--- src/rtl/serial_link_pkg.sv ---
// Shared definitions for the single-wire serial link (transmitter and receiver).
// PAR is only reachable when PISO_PARITY_EN is defined.
package serial_link_pkg;

   typedef enum logic [2:0] {
      IDLE,
      START,
      DATA,
      PAR,
      STOP
   } tx_state_t;

   localparam logic LINE_IDLE = 1'b1;
   localparam logic START_BIT = 1'b0;
   localparam logic STOP_BIT  = 1'b1;

endpackage

--- src/rtl/piso_serial_tx_if.sv ---
// Load handshake and serial line bundle for piso_serial_tx.
// slave = transmitter side, master = upstream producer / line observer.
interface piso_serial_tx_if #(
   parameter int unsigned WIDTH = 8
);

   logic             load_valid;
   logic             load_ready;
   logic [WIDTH-1:0] load_data;
   logic             sdata;
   logic             sframe;
   logic             done;

   modport master (
      output load_valid,
      output load_data,
      input  load_ready,
      input  sdata,
      input  sframe,
      input  done
   );

   modport slave (
      input  load_valid,
      input  load_data,
      output load_ready,
      output sdata,
      output sframe,
      output done
   );

endinterface

--- src/rtl/piso_serial_tx.sv ---
// Parallel-in/serial-out framer: start bit, WIDTH data bits, optional even parity, stop bit.
// Define PISO_PARITY_EN to insert the parity bit after the last data bit.
module piso_serial_tx
   import serial_link_pkg::*;
#(
   parameter int unsigned WIDTH     = 8,
   parameter bit          MSB_FIRST = 1'b1
) (
   input logic              clk,
   input logic              clear,
   piso_serial_tx_if.slave  tx
);

   localparam int unsigned      CW   = $clog2(WIDTH);
   localparam logic [CW-1:0]    LAST = CW'(WIDTH - 1);

   tx_state_t        state_q, state_d;
   logic [WIDTH-1:0] shift_q, shift_d;
   logic [CW-1:0]    count_q, count_d;
   logic             sdata_q, sdata_d;
   logic             sframe_q, sframe_d;
   logic             done_q, done_d;
`ifdef PISO_PARITY_EN
   logic             parity_q, parity_d;
`endif

   logic             load_ready;
   logic             accept;
   logic             head;
   logic [WIDTH-1:0] shifted;

   assign load_ready    = (state_q == IDLE) || (state_q == STOP);
   assign accept        = tx.load_valid && load_ready;
   assign tx.load_ready = load_ready;
   assign tx.sdata      = sdata_q;
   assign tx.sframe     = sframe_q;
   assign tx.done       = done_q;

   // The register always holds the bit to send next at its head; it is shifted
   // in the same cycle that bit is registered onto sdata.
   always_comb begin
      if (MSB_FIRST) begin
         head    = shift_q[WIDTH-1];
         shifted = {shift_q[WIDTH-2:0], 1'b0};
      end else begin
         head    = shift_q[0];
         shifted = {1'b0, shift_q[WIDTH-1:1]};
      end
   end

   always_ff @(posedge clk) begin
      if (!clear) begin
         state_q  <= IDLE;
         shift_q  <= '0;
         count_q  <= '0;
         sdata_q  <= LINE_IDLE;
         sframe_q <= 1'b0;
         done_q   <= 1'b0;
`ifdef PISO_PARITY_EN
         parity_q <= 1'b0;
`endif
      end else begin
         state_q  <= state_d;
         shift_q  <= shift_d;
         count_q  <= count_d;
         sdata_q  <= sdata_d;
         sframe_q <= sframe_d;
         done_q   <= done_d;
`ifdef PISO_PARITY_EN
         parity_q <= parity_d;
`endif
      end
   end

   always_comb begin
      state_d  = state_q;
      shift_d  = shift_q;
      count_d  = count_q;
`ifdef PISO_PARITY_EN
      parity_d = parity_q;
`endif
      unique case (state_q)
         IDLE, STOP: begin
            if (accept) begin
               state_d  = START;
               shift_d  = tx.load_data;
               count_d  = '0;
`ifdef PISO_PARITY_EN
               parity_d = ^tx.load_data;
`endif
            end else begin
               state_d = IDLE;
            end
         end
         START: begin
            state_d = DATA;
            shift_d = shifted;
            count_d = '0;
         end
         DATA: begin
            if (count_q == LAST) begin
`ifdef PISO_PARITY_EN
               state_d = PAR;
`else
               state_d = STOP;
`endif
            end else begin
               count_d = count_q + CW'(1);
               shift_d = shifted;
            end
         end
         PAR:     state_d = STOP;
         default: state_d = IDLE;
      endcase
   end

   // Outputs are decoded from the next state so they are registered with it.
   always_comb begin
      sdata_d  = LINE_IDLE;
      sframe_d = 1'b0;
      done_d   = 1'b0;
      case (state_d)
         START: sdata_d = START_BIT;
         DATA: begin
            sdata_d  = head;
            sframe_d = 1'b1;
         end
`ifdef PISO_PARITY_EN
         PAR: begin
            sdata_d  = parity_q;
            sframe_d = 1'b1;
         end
`endif
         STOP: begin
            sdata_d = STOP_BIT;
            done_d  = 1'b1;
         end
         default: sdata_d = LINE_IDLE;
      endcase
   end

endmodule

--- src/flat_wrapper.sv ---
// flat-port wrapper written by rule: the top's interface ports become plain ports
module piso_serial_tx_flat import serial_link_pkg::*;
#(
   parameter int unsigned WIDTH     = 8,
   parameter bit          MSB_FIRST = 1'b1
)
  (clk, clear, tx_load_valid, tx_load_data, tx_load_ready, tx_sdata, tx_sframe, tx_done);
  piso_serial_tx_if #(.WIDTH(WIDTH)) tx_i ();
  input logic clk;
  input logic clear;
  input wire logic [$bits(tx_i.load_valid)-1:0] tx_load_valid;
  input wire logic [$bits(tx_i.load_data)-1:0] tx_load_data;
  output wire logic [$bits(tx_i.load_ready)-1:0] tx_load_ready;
  output wire logic [$bits(tx_i.sdata)-1:0] tx_sdata;
  output wire logic [$bits(tx_i.sframe)-1:0] tx_sframe;
  output wire logic [$bits(tx_i.done)-1:0] tx_done;
  assign tx_i.load_valid = tx_load_valid;
  assign tx_i.load_data = tx_load_data;
  assign tx_load_ready = tx_i.load_ready;
  assign tx_sdata = tx_i.sdata;
  assign tx_sframe = tx_i.sframe;
  assign tx_done = tx_i.done;
  piso_serial_tx #(.WIDTH(WIDTH), .MSB_FIRST(MSB_FIRST)) u_core (.clk(clk), .clear(clear), .tx(tx_i));
endmodule
--- config.mk ---
export PLATFORM = ihp-sg13g2
export DESIGN_NAME = piso_serial_tx_flat
export DESIGN_NICKNAME = d
export VERILOG_FILES = /design/src/rtl/serial_link_pkg.sv /design/src/rtl/piso_serial_tx_if.sv /design/src/rtl/piso_serial_tx.sv /design/src/flat_wrapper.sv
export SDC_FILE = /design/constraint.sdc
export NUM_CORES = 1
export LEC_CHECK = 0
export BUFFER_PORTS_ARGS = -buffer_cell sg13g2_buf_2
export CORE_AREA = 24 24 87 90
export CTS_CLUSTER_SIZE = 7
export DETAILED_ROUTE_END_ITERATION = 12
export DIE_AREA = 0 0 111 114
export PLACE_DENSITY = 0.63
export RECOVER_POWER = 100
export SLEW_MARGIN = 20
export SYNTH_ARGS = -nofsm -noshare
export SYNTH_HDL_FRONTEND = slang
export SYNTH_SLANG_ARGS = --single-unit
export TNS_END_PERCENT = 50
--- constraint.sdc ---
create_clock -name clk -period 0.85 [get_ports clk]
set_input_delay 0.17 -clock clk [delete_from_list [all_inputs] [get_ports clk]]
set_output_delay 0.17 -clock clk [all_outputs]
set_load 0.1 [all_outputs]
* Yosys cells after proc, flatten, opt, wreduce, memory -nomap -nowiden
Index checks and enable logic that the tools add are counted.
** Storage, ports and cells
- Register bits after elaboration :: 17
- Input port bits :: 11
- Output and inout port bits :: 4
** Operators by class
- Add/subtract/negate cells :: 1
- Equality and inequality tests :: 10
- Multiplexer cells :: 12
- Reductions and logical operators :: 6
** Operators with widths (number)
- $pmux 8 s3 :: 1
- $mux 8 :: 2
- $pmux 3 s4 :: 1
- $eq 3x2->1 const B :: 3
- $eq 3x3->1 const B :: 3
- $mux 3 :: 3
- $pmux 3 s3 :: 1
- $eq 3x1->1 const B :: 2
- $add 3x1->3 const B :: 1
- $logic_not 3->1 :: 1
- $mux 1 :: 3
- $reduce_and 3->1 :: 1
- $reduce_bool 3->1 :: 1
- $ne 2x1->1 const B :: 1
- $ne 2x2->1 const B :: 1
- $pmux 1 s2 :: 1
- $reduce_or 2->1 :: 1
- $logic_and 1x1->1 :: 1
- $logic_or 1x1->1 :: 1

* Depth between registers and ports, before layout
Gate-level depths: netlist of the first run.
- Depth in word-level cells :: 7
- Gate-level depth with buffers :: 6
- Depth with buffers taken out :: 4

* Least setup slack after synthesis of the first run
No wires, ideal clock.
- Path type :: register to register
- Start :: reg u_core.state_q[1]
- End :: reg u_core.state_q[0]
- Setup time :: 0.123 ns
- Arrival :: 1.460 ns
- Required time :: 0.727 ns
- Slack :: -0.733 ns
- Cell stages (with the launch flop) :: 4
- Buffers on the path :: 1
- Period minus slack after synthesis :: 1.583 ns
- Cells stage by stage :: dfrbpq_1 > buf_16 > nor2_1 > and3_1
** On the way
- Cells in the longest elaborated chain, start to end :: 5
- Elaborated cells on any way between the ends :: 10
** Ends and longest elaborated chain
- start, declared :: line piso_serial_tx.sv:17 : tx_state_t state_q, state_d;
- start signal, assigned :: line piso_serial_tx.sv:63 : state_q <= state_d;
- $eq 3x3->1 / $logic_not 3->1 (equally long branches) :: line piso_serial_tx.sv:32 : assign load_ready = (state_q == IDLE) || (state_q == STOP);
- $logic_or 1x1->1 * :: line piso_serial_tx.sv:32
- via tx_load_ready :: line flat_wrapper.sv:13 : output wire logic [$bits(tx_i.load_ready)-1:0] tx_load_ready;
- $logic_and 1x1->1 * :: line piso_serial_tx.sv:33 : assign accept = tx.load_valid && load_ready;
- $mux 1 * :: line piso_serial_tx.sv:84 : if (accept) begin
- $pmux 3 s4 * :: line piso_serial_tx.sv:82 : unique case (state_q)
The timed path passes the listed nets; every way through them passes the cells marked *.
A chain may end at the register's enable or synchronous reset.

* Worst setup path in the final report of the first run
- Start :: reg u_core.state_q[0]
- End :: reg u_core.shift_q[6]
** On the way
- Cells in the longest elaborated chain, start to end :: 5
- Elaborated cells on any way between the ends :: 12
** Ends and longest elaborated chain
- $eq 3x3->1 / $logic_not 3->1 (equally long branches) :: line piso_serial_tx.sv:32, piso_serial_tx.sv:82
- $logic_or 1x1->1 :: line piso_serial_tx.sv:32
- $logic_and 1x1->1 :: line piso_serial_tx.sv:33
- $ne 2x1->1 (no source line)
- $reduce_and 3->1 (no source line)
- end signal, assigned :: line piso_serial_tx.sv:64 : shift_q <= shift_d;
- end, declared :: line piso_serial_tx.sv:18 : logic [WIDTH-1:0] shift_q, shift_d;
Parallel ways exist; a longest one is shown, timed or not.

==> results of run 1 <==
==> through the flow <==
step                      std cells  util [%]
final                           150      53.8
after global routing            150      53.8
after CTS                       147      52.8
after detailed placement        133      48.6
after global placement          133      48.6
after floorplan                 107         -
==> path summary, 6_finish.rpt <==
path,cells past startpoint,end,start
min,3,u_core.shift_q[2],tx_load_data[2]
max reg2reg,4,u_core.shift_q[6],u_core.state_q[0]
max,4,u_core.shift_q[6],u_core.state_q[0]
min reg2reg,2,u_core.shift_q[1],u_core.shift_q[1]
==> where the power goes <==
| part | switching [mW] | internal [mW] |
|---|---|---|
| Sequential | 0.0223 | 1.03 |
| Combinational | 0.187 | 0.153 |
| Clock | 0.167 | 0.146 |
==> what timing repair did <==
action / CTS / global route
pin swaps: 4 / 8
endpoints found under the setup margin: 13 / 16
gates resized for setup: 9 / 2
setup buffers: 6 / 3
==> sequential cells by signal (all words and copies together) (netlist names) <==
signal           count
u_core.state_q       3
u_core.shift_q       8
u_core.count_q       3
u_core.tx.sdata      1
==> worst max-delay path, delay by kind of cell (launching register included) <==
| family | cells | cell delay, ns |
|---|---|---|
| AND/OR/NAND/NOR | 3 | 0.41 |
| AO/OA/AOI/OAI | 1 | 0.18 |
| flip-flops | 1 | 0.21 |
==> area by class of cell <==
cell class                 count  area share (%)
multi-input combinational     61            31.1
inverter                      10            2.66
timing repair buffer          41            21.6
sequential                    15            36.2
tie                           15            5.32
clock inverter                 1           0.266
clock buffer                   7            2.93
==> kinds of logic (layout without fill, tap and decap cells) <==
logic type             count (synthesis)  after routing  share of synthesized area, %
XOR/XNOR                               2              2                          1.90
AND/OR/NAND/NOR                       38             38                          22.5
other                                  1             15                         0.474
AO/OA/AOI/OAI                         21             21                          16.1
buffers and inverters                 16             59                          11.0
flip-flops                            15             15                          48.0
==> metal layers <==
layer | routed length (um) | global-route usage (%) | up-vias
Metal1 | - | - | 431
Metal2 | 1660 | 9.41 | 354
Metal3 | 1340 | 5.68 | 12
Metal4 | 83 | 0.386 | 0
Metal5 | 0 | 0 | -
==> layout by cell type, fill, tap and decap left out <==
cell type | netlist | routed
a21o_2 | 1 | 1
a21oi_1 | 5 | 5
a221oi_1 | 7 | 7
a22oi_1 | 7 | 7
and2_2 | 0 | 1
and3_1 | 4 | 4
buf_1 | 1 | 22
buf_16 | 1 | 1
buf_2 | 1 | 19
buf_4 | 2 | 2
buf_8 | 1 | 4
dfrbpq_1 | 15 | 12
dfrbpq_2 | 0 | 3
inv_1 | 10 | 11
nand2_1 | 9 | 9
nand2b_1 | 4 | 4
nand2b_2 | 1 | 1
nand3_1 | 2 | 2
nand3b_1 | 1 | 1
nand4_1 | 1 | 1
nor2_1 | 8 | 7
nor2_2 | 1 | 2
nor3_1 | 4 | 3
nor3_2 | 0 | 1
o21ai_1 | 1 | 1
or2_2 | 0 | 1
or3_1 | 1 | 1
tiehi | 1 | 15
xnor2_1 | 1 | 1
xor2_1 | 1 | 1
==> flow_summary.json, run 1 <==
{
  "maxCapViolCount": 0,
  "syn-cell-area_sq_um": 1530,
  "p_leak_nw": 119,
  "period_needed_ns": 0.962,
  "crit_fanout": 6,
  "htreeDepth": 2,
  "cp-end-kind": "flop",
  "final_antenna_net_count": 0,
  "synthCells": 93,
  "ys_seq_elements": 15,
  "drt_wl_total_um": 3080,
  "cpPeakStageDelay_ns": 0.21,
  "globalRouteOverflowTotal": 0,
  "cts.clk_slew.worst_paths_ns": 0.05,
  "p_total_mw": 1.70,
  "synth_top_area_share_pct": 48.0,
  "critPathKind": "reg -> reg",
  "synth.top_cells.by_count": "dfrbpq_1 (15), inv_1 (10), nand2_1 (9)",
  "fin_skew_ns": 0.00773,
  "min_path_type": "in -> reg",
  "rsz0062_at_grt": "true",
  "clock_latency_ns": 0.19,
  "gp_congestion": 0.497,
  "regToRegSetupSlack_ns": -0.11,
  "power.density_nw_per_um2": 833,
  "drive_above_1_share_pct": 24.0,
  "slew_violations": 0,
  "initial_core_util_pct": 40.3,
  "cts_sinks": 15,
  "cp.arrival_ns": 1.00,
  "post_dp_cell_area_sq_um": 1850,
  "cts-hold-fix-buffers": 0,
  "yosysMostFrequentCell": "dfrbpq_1",
  "die_area_sq_um": 12700,
  "timing.final.ws_setup_ns": -0.112,
  "yosysWarnings": 1,
  "crit_required_ns": 0.89,
  "cp_slowest_cell": "dfrbpq_2",
  "regArea_sq_um": 740,
  "design_area_sq_um": 2040,
  "synth_area_leader_cell": "dfrbpq_1",
  "drt_first_pass_iters": 4,
  "synth.area.top_cells": "dfrbpq_1 (48%), a221oi_1 (6.6%), a22oi_1 (5.0%), nand2_1 (4.3%), nor2_1 (3.8%)",
  "via_per_inst": 5.31,
  "pre_cts_ws_ns": -0.139,
  "drv_fanout": 0,
  "grt_pass1_vias": 855,
  "cp-start-kind": "flop",
  "drt-initial-drc-count": 63,
  "tightest_slew_ns": 0.213,
  "nWellTaps": 0,
  "cts_root_buf": "buf_2",
  "area_growth_pct": 33.5,
  "io_pins": 15,
  "setup_violations": 10,
  "whs_ns": 0.150,
  "num_antenna_cells": 0,
  "die_y_um": 114,
  "port_buffers": 14,
  "violations": "negative setup slack",
  "final_nets": 160,
  "max_slew_margin_pct": 91.5,
  "post-route-period-util_pct": 113,
  "peakVddDrop_uv": 5040,
  "grt_pass1_wl_um": 5010,
  "dp_hpwl_um": 2410,
  "cts_tree": "done",
  "vias": 797,
  "track_usage_pct": 3.73,
  "max_freq_mhz": 1040,
  "die_w_um": 111,
  "syn_avg_cell_area_sq_um": 16.5,
  "nFillCells": 229,
  "clockBufferDepth": 2,
  "yosysSeqAreaShare_pct": 48.0,
  "row_count": 16,
  "synthDistinctLibCells": 28,
  "tns_ns": -0.728,
  "multi_input_area_sq_um": 635,
  "cts_buffers": 5,
  "hold_viol": 0,
  "drc_errors": 0,
  "drt-wirelength-per-cell_um": 20.5,
  "grt_max_degree": 9,
  "crit_path_cell_trace": "nand2b_2 > or3_1 > and2_2 > a221oi_1",
  "coreArea_sq_um": 3800,
  "grt_antenna_before_repair": 0,
  "synth_flop_cell": "dfrbpq_1",
  "status": "finished with violations"
}
(Power assumes the default switching activity.)
==> run 2, diff against run 1 <==
--- a/config.mk
+++ b/config.mk
@@ -5,14 +5,14 @@
 export SDC_FILE = /design/constraint.sdc
 export NUM_CORES = 1
 export LEC_CHECK = 0
+export ABC_AREA = 1
 export BUFFER_PORTS_ARGS = -buffer_cell sg13g2_buf_2
 export CORE_AREA = 24 24 87 90
 export CTS_CLUSTER_SIZE = 7
 export DETAILED_ROUTE_END_ITERATION = 12
 export DIE_AREA = 0 0 111 114
-export PLACE_DENSITY = 0.63
+export PLACE_DENSITY = 0.64
 export RECOVER_POWER = 100
-export SLEW_MARGIN = 20
 export SYNTH_ARGS = -nofsm -noshare
 export SYNTH_HDL_FRONTEND = slang
 export SYNTH_SLANG_ARGS = --single-unit
==> run 2 against run 1 <==
  * The run still ends with negative setup slack unresolved
  * Die area unchanged
  * Hold slack improved by 0.038 ns
  * Core utilization rose by 5.7 points
  * Sequential power is essentially flat
  * Total power rose by 4.5%
==> flow_summary.json, run 2 <==
{
  "globalRouteOverflowTotal": 0,
  "fin_skew_ns": 0.0117,
  "cts.clk_slew.worst_paths_ns": 0.05,
  "via_per_inst": 4.90,
  "setup_violations": 10,
  "maxCapViolCount": 0,
  "dp_hpwl_um": 2410,
  "rsz0062_at_grt": "true",
  "route.metal4.wl_um": 98,
  "drt-initial-drc-count": 57,
  "final_antenna_net_count": 0,
  "top_register": "u_core.shift_q",
  "whs_ns": 0.187,
  "violations": "negative setup slack",
  "routed-wl-metal3_um": 1260,
  "drive_above_1_share_pct": 34.3,
  "status": "finished with violations",
  "row_count": 16,
  "biggestRegsByFlops": "u_core.shift_q (8), u_core.count_q (3), u_core.state_q (3)",
  "crit_required_ns": 0.68,
  "final_nets": 188,
  "critPathKind": "reg -> out",
  "cts_root_buf": "buf_2",
  "metal2Wirelength_um": 2030,
  "yosysSeqAreaShare_pct": 47.1,
  "nFillCells": 229,
  "grt_antenna_before_repair": 0,
  "post_dp_cell_area_sq_um": 1970,
  "ys_seq_elements": 15,
  "drc_errors": 0,
  "die_w_um": 111,
  "nWellTaps": 0,
  "peakVddDrop_uv": 12400,
  "final_common_cell": "buf_2",
  "drt_wl_total_um": 3390,
  "cp-end-kind": "output port",
  "synthDistinctLibCells": 19,
  "largest_reg_flops": 8,
  "synth_top_area_share_pct": 47.1,
  "grt_pass1_wl_um": 5400,
  "die_y_um": 114,
  "power.density_nw_per_um2": 787,
  "drt-wirelength-per-cell_um": 19.0,
  "cp-start-kind": "flop",
  "gp_congestion": 0.478,
  "post-route-period-util_pct": 106,
  "initial_core_util_pct": 41.0,
  "cts_buffers": 5,
  "hold_viol": 0,
  "layout_common_cells": "buf_2 (28), nand2_1 (24), buf_1 (16)",
  "yosysWarnings": 1,
  "synth.top_cells.by_count": "nand2_1 (26), nor2_1 (16), dfrbpq_1 (15)",
  "coreArea_sq_um": 3800,
  "num_antenna_cells": 0,
  "p_total_mw": 1.78,
  "syn-cell-area_sq_um": 1560,
  "syn_avg_cell_area_sq_um": 13.6,
  "synth_flop_cell": "dfrbpq_1",
  "cp.arrival_ns": 0.73,
  "vias": 872,
  "p_leak_nw": 107,
  "design_area_sq_um": 2260,
  "die_area_sq_um": 12700,
  "clockBufferDepth": 2,
  "track_usage_pct": 4.01,
  "cts_sinks": 15,
  "clock_latency_ns": 0.19,
  "min_path_type": "in -> reg",
  "io_pins": 15,
  "htreeDepth": 2,
  "cts_tree": "done",
  "crit_fanout": 3,
  "synthCells": 115,
  "slew_violations": 0,
  "port_buffers": 14,
  "area_growth_pct": 45.1,
  "grt_max_degree": 9,
  "grt_pass1_vias": 893,
  "drv_fanout": 0,
  "period_needed_ns": 0.903,
  "drt_first_pass_iters": 4,
  "max_slew_margin_pct": 91.5,
  "timing.final.ws_setup_ns": -0.0527,
  "synth.area.top_cells": "dfrbpq_1 (47%), nand2_1 (12%), nor2_1 (7.5%), nand4_1 (7.0%), nand3_1 (6.4%)",
  "tightest_slew_ns": 0.214,
  "synth_area_leader_cell": "dfrbpq_1",
  "max_freq_mhz": 1110,
  "yosysMostFrequentCell": "nand2_1"
}
## run 2: per-stage QoR
step / instances / utilization (%) / setup WS [ns] / setup TNS (ns)
floorplan: 129 / - / -0.362 / -4.50
global placement: 162 / 51.9 / -0.0341 / -0.131
detailed placement: 162 / 51.9 / -0.0365 / -0.239
CTS: 173 / 56.6 / -0.0391 / -0.188
global route: 178 / 59.4 / -0.128 / -1.38
finish: 178 / 59.4 / -0.0527 / -0.229
## run 2: path summary, 6_finish.rpt
| check | cells after the start | to | slack, ns | start |
|---|---|---|---|---|
| worst max-delay path | 4 | tx_load_ready | -0.05 | u_core.state_q[0] |
| worst min-delay path | 2 | u_core.tx.sdata | 0.19 | clear |
| worst max register to register | 9 | u_core.shift_q[6] | -0.03 | u_core.state_q[1] |
| worst min register to register | 3 | u_core.tx.sdata | 0.37 | u_core.shift_q[7] |
## run 2: where the power goes
group | switching, mW | internal, mW
Sequential | 0.0205 | 1.03
Clock | 0.168 | 0.146
Combinational | 0.230 | 0.184
## run 2: cell type report
class / instances / area [sq um] / share of cell area [%]
Tie cell: 15 / 109 / 4.82
Clock inverter: 1 / 5.44 / 0.241
Multi-Input combinational cell: 79 / 729 / 32.3
Timing Repair Buffer: 47 / 523 / 23.1
Sequential cell: 15 / 742 / 32.8
Inverter: 14 / 92.5 / 4.09
Clock buffer: 7 / 59.9 / 2.65
## run 2: logic make-up (layout without fill, tap and decap cells)
kind of cell / after synthesis / in the layout / share of synthesized area (%)
flip-flops: 15 / 15 / 47.1
buffers and inverters: 20 / 69 / 8.73
AO/OA/AOI/OAI: 7 / 7 / 4.07
other: 1 / 15 / 0.466
AND/OR/NAND/NOR: 71 / 71 / 38.6
XOR/XNOR: 1 / 1 / 0.931
## run 2: what timing repair did
item,4_1_cts,5_1_grt
setup endpoints to repair,15,17
hold buffers,0,0
resized for setup,20,14
pin swaps,17,11
setup buffers,3,5
## run 2: critical path, stage by stage (launching register included)
cell	delay, ns
dfrbpq_2	0.21
buf_8	0.08
nor2_2	0.06
buf_2	0.11
buf_16	0.09
## run 2: metal layers
layer,up-vias,global-route usage [%],part of all wire [%]
Metal5,-,0,0
Metal4,0,0,2.9
Metal3,20,5.71,37
Metal2,358,11.1,60
Metal1,494,-,-
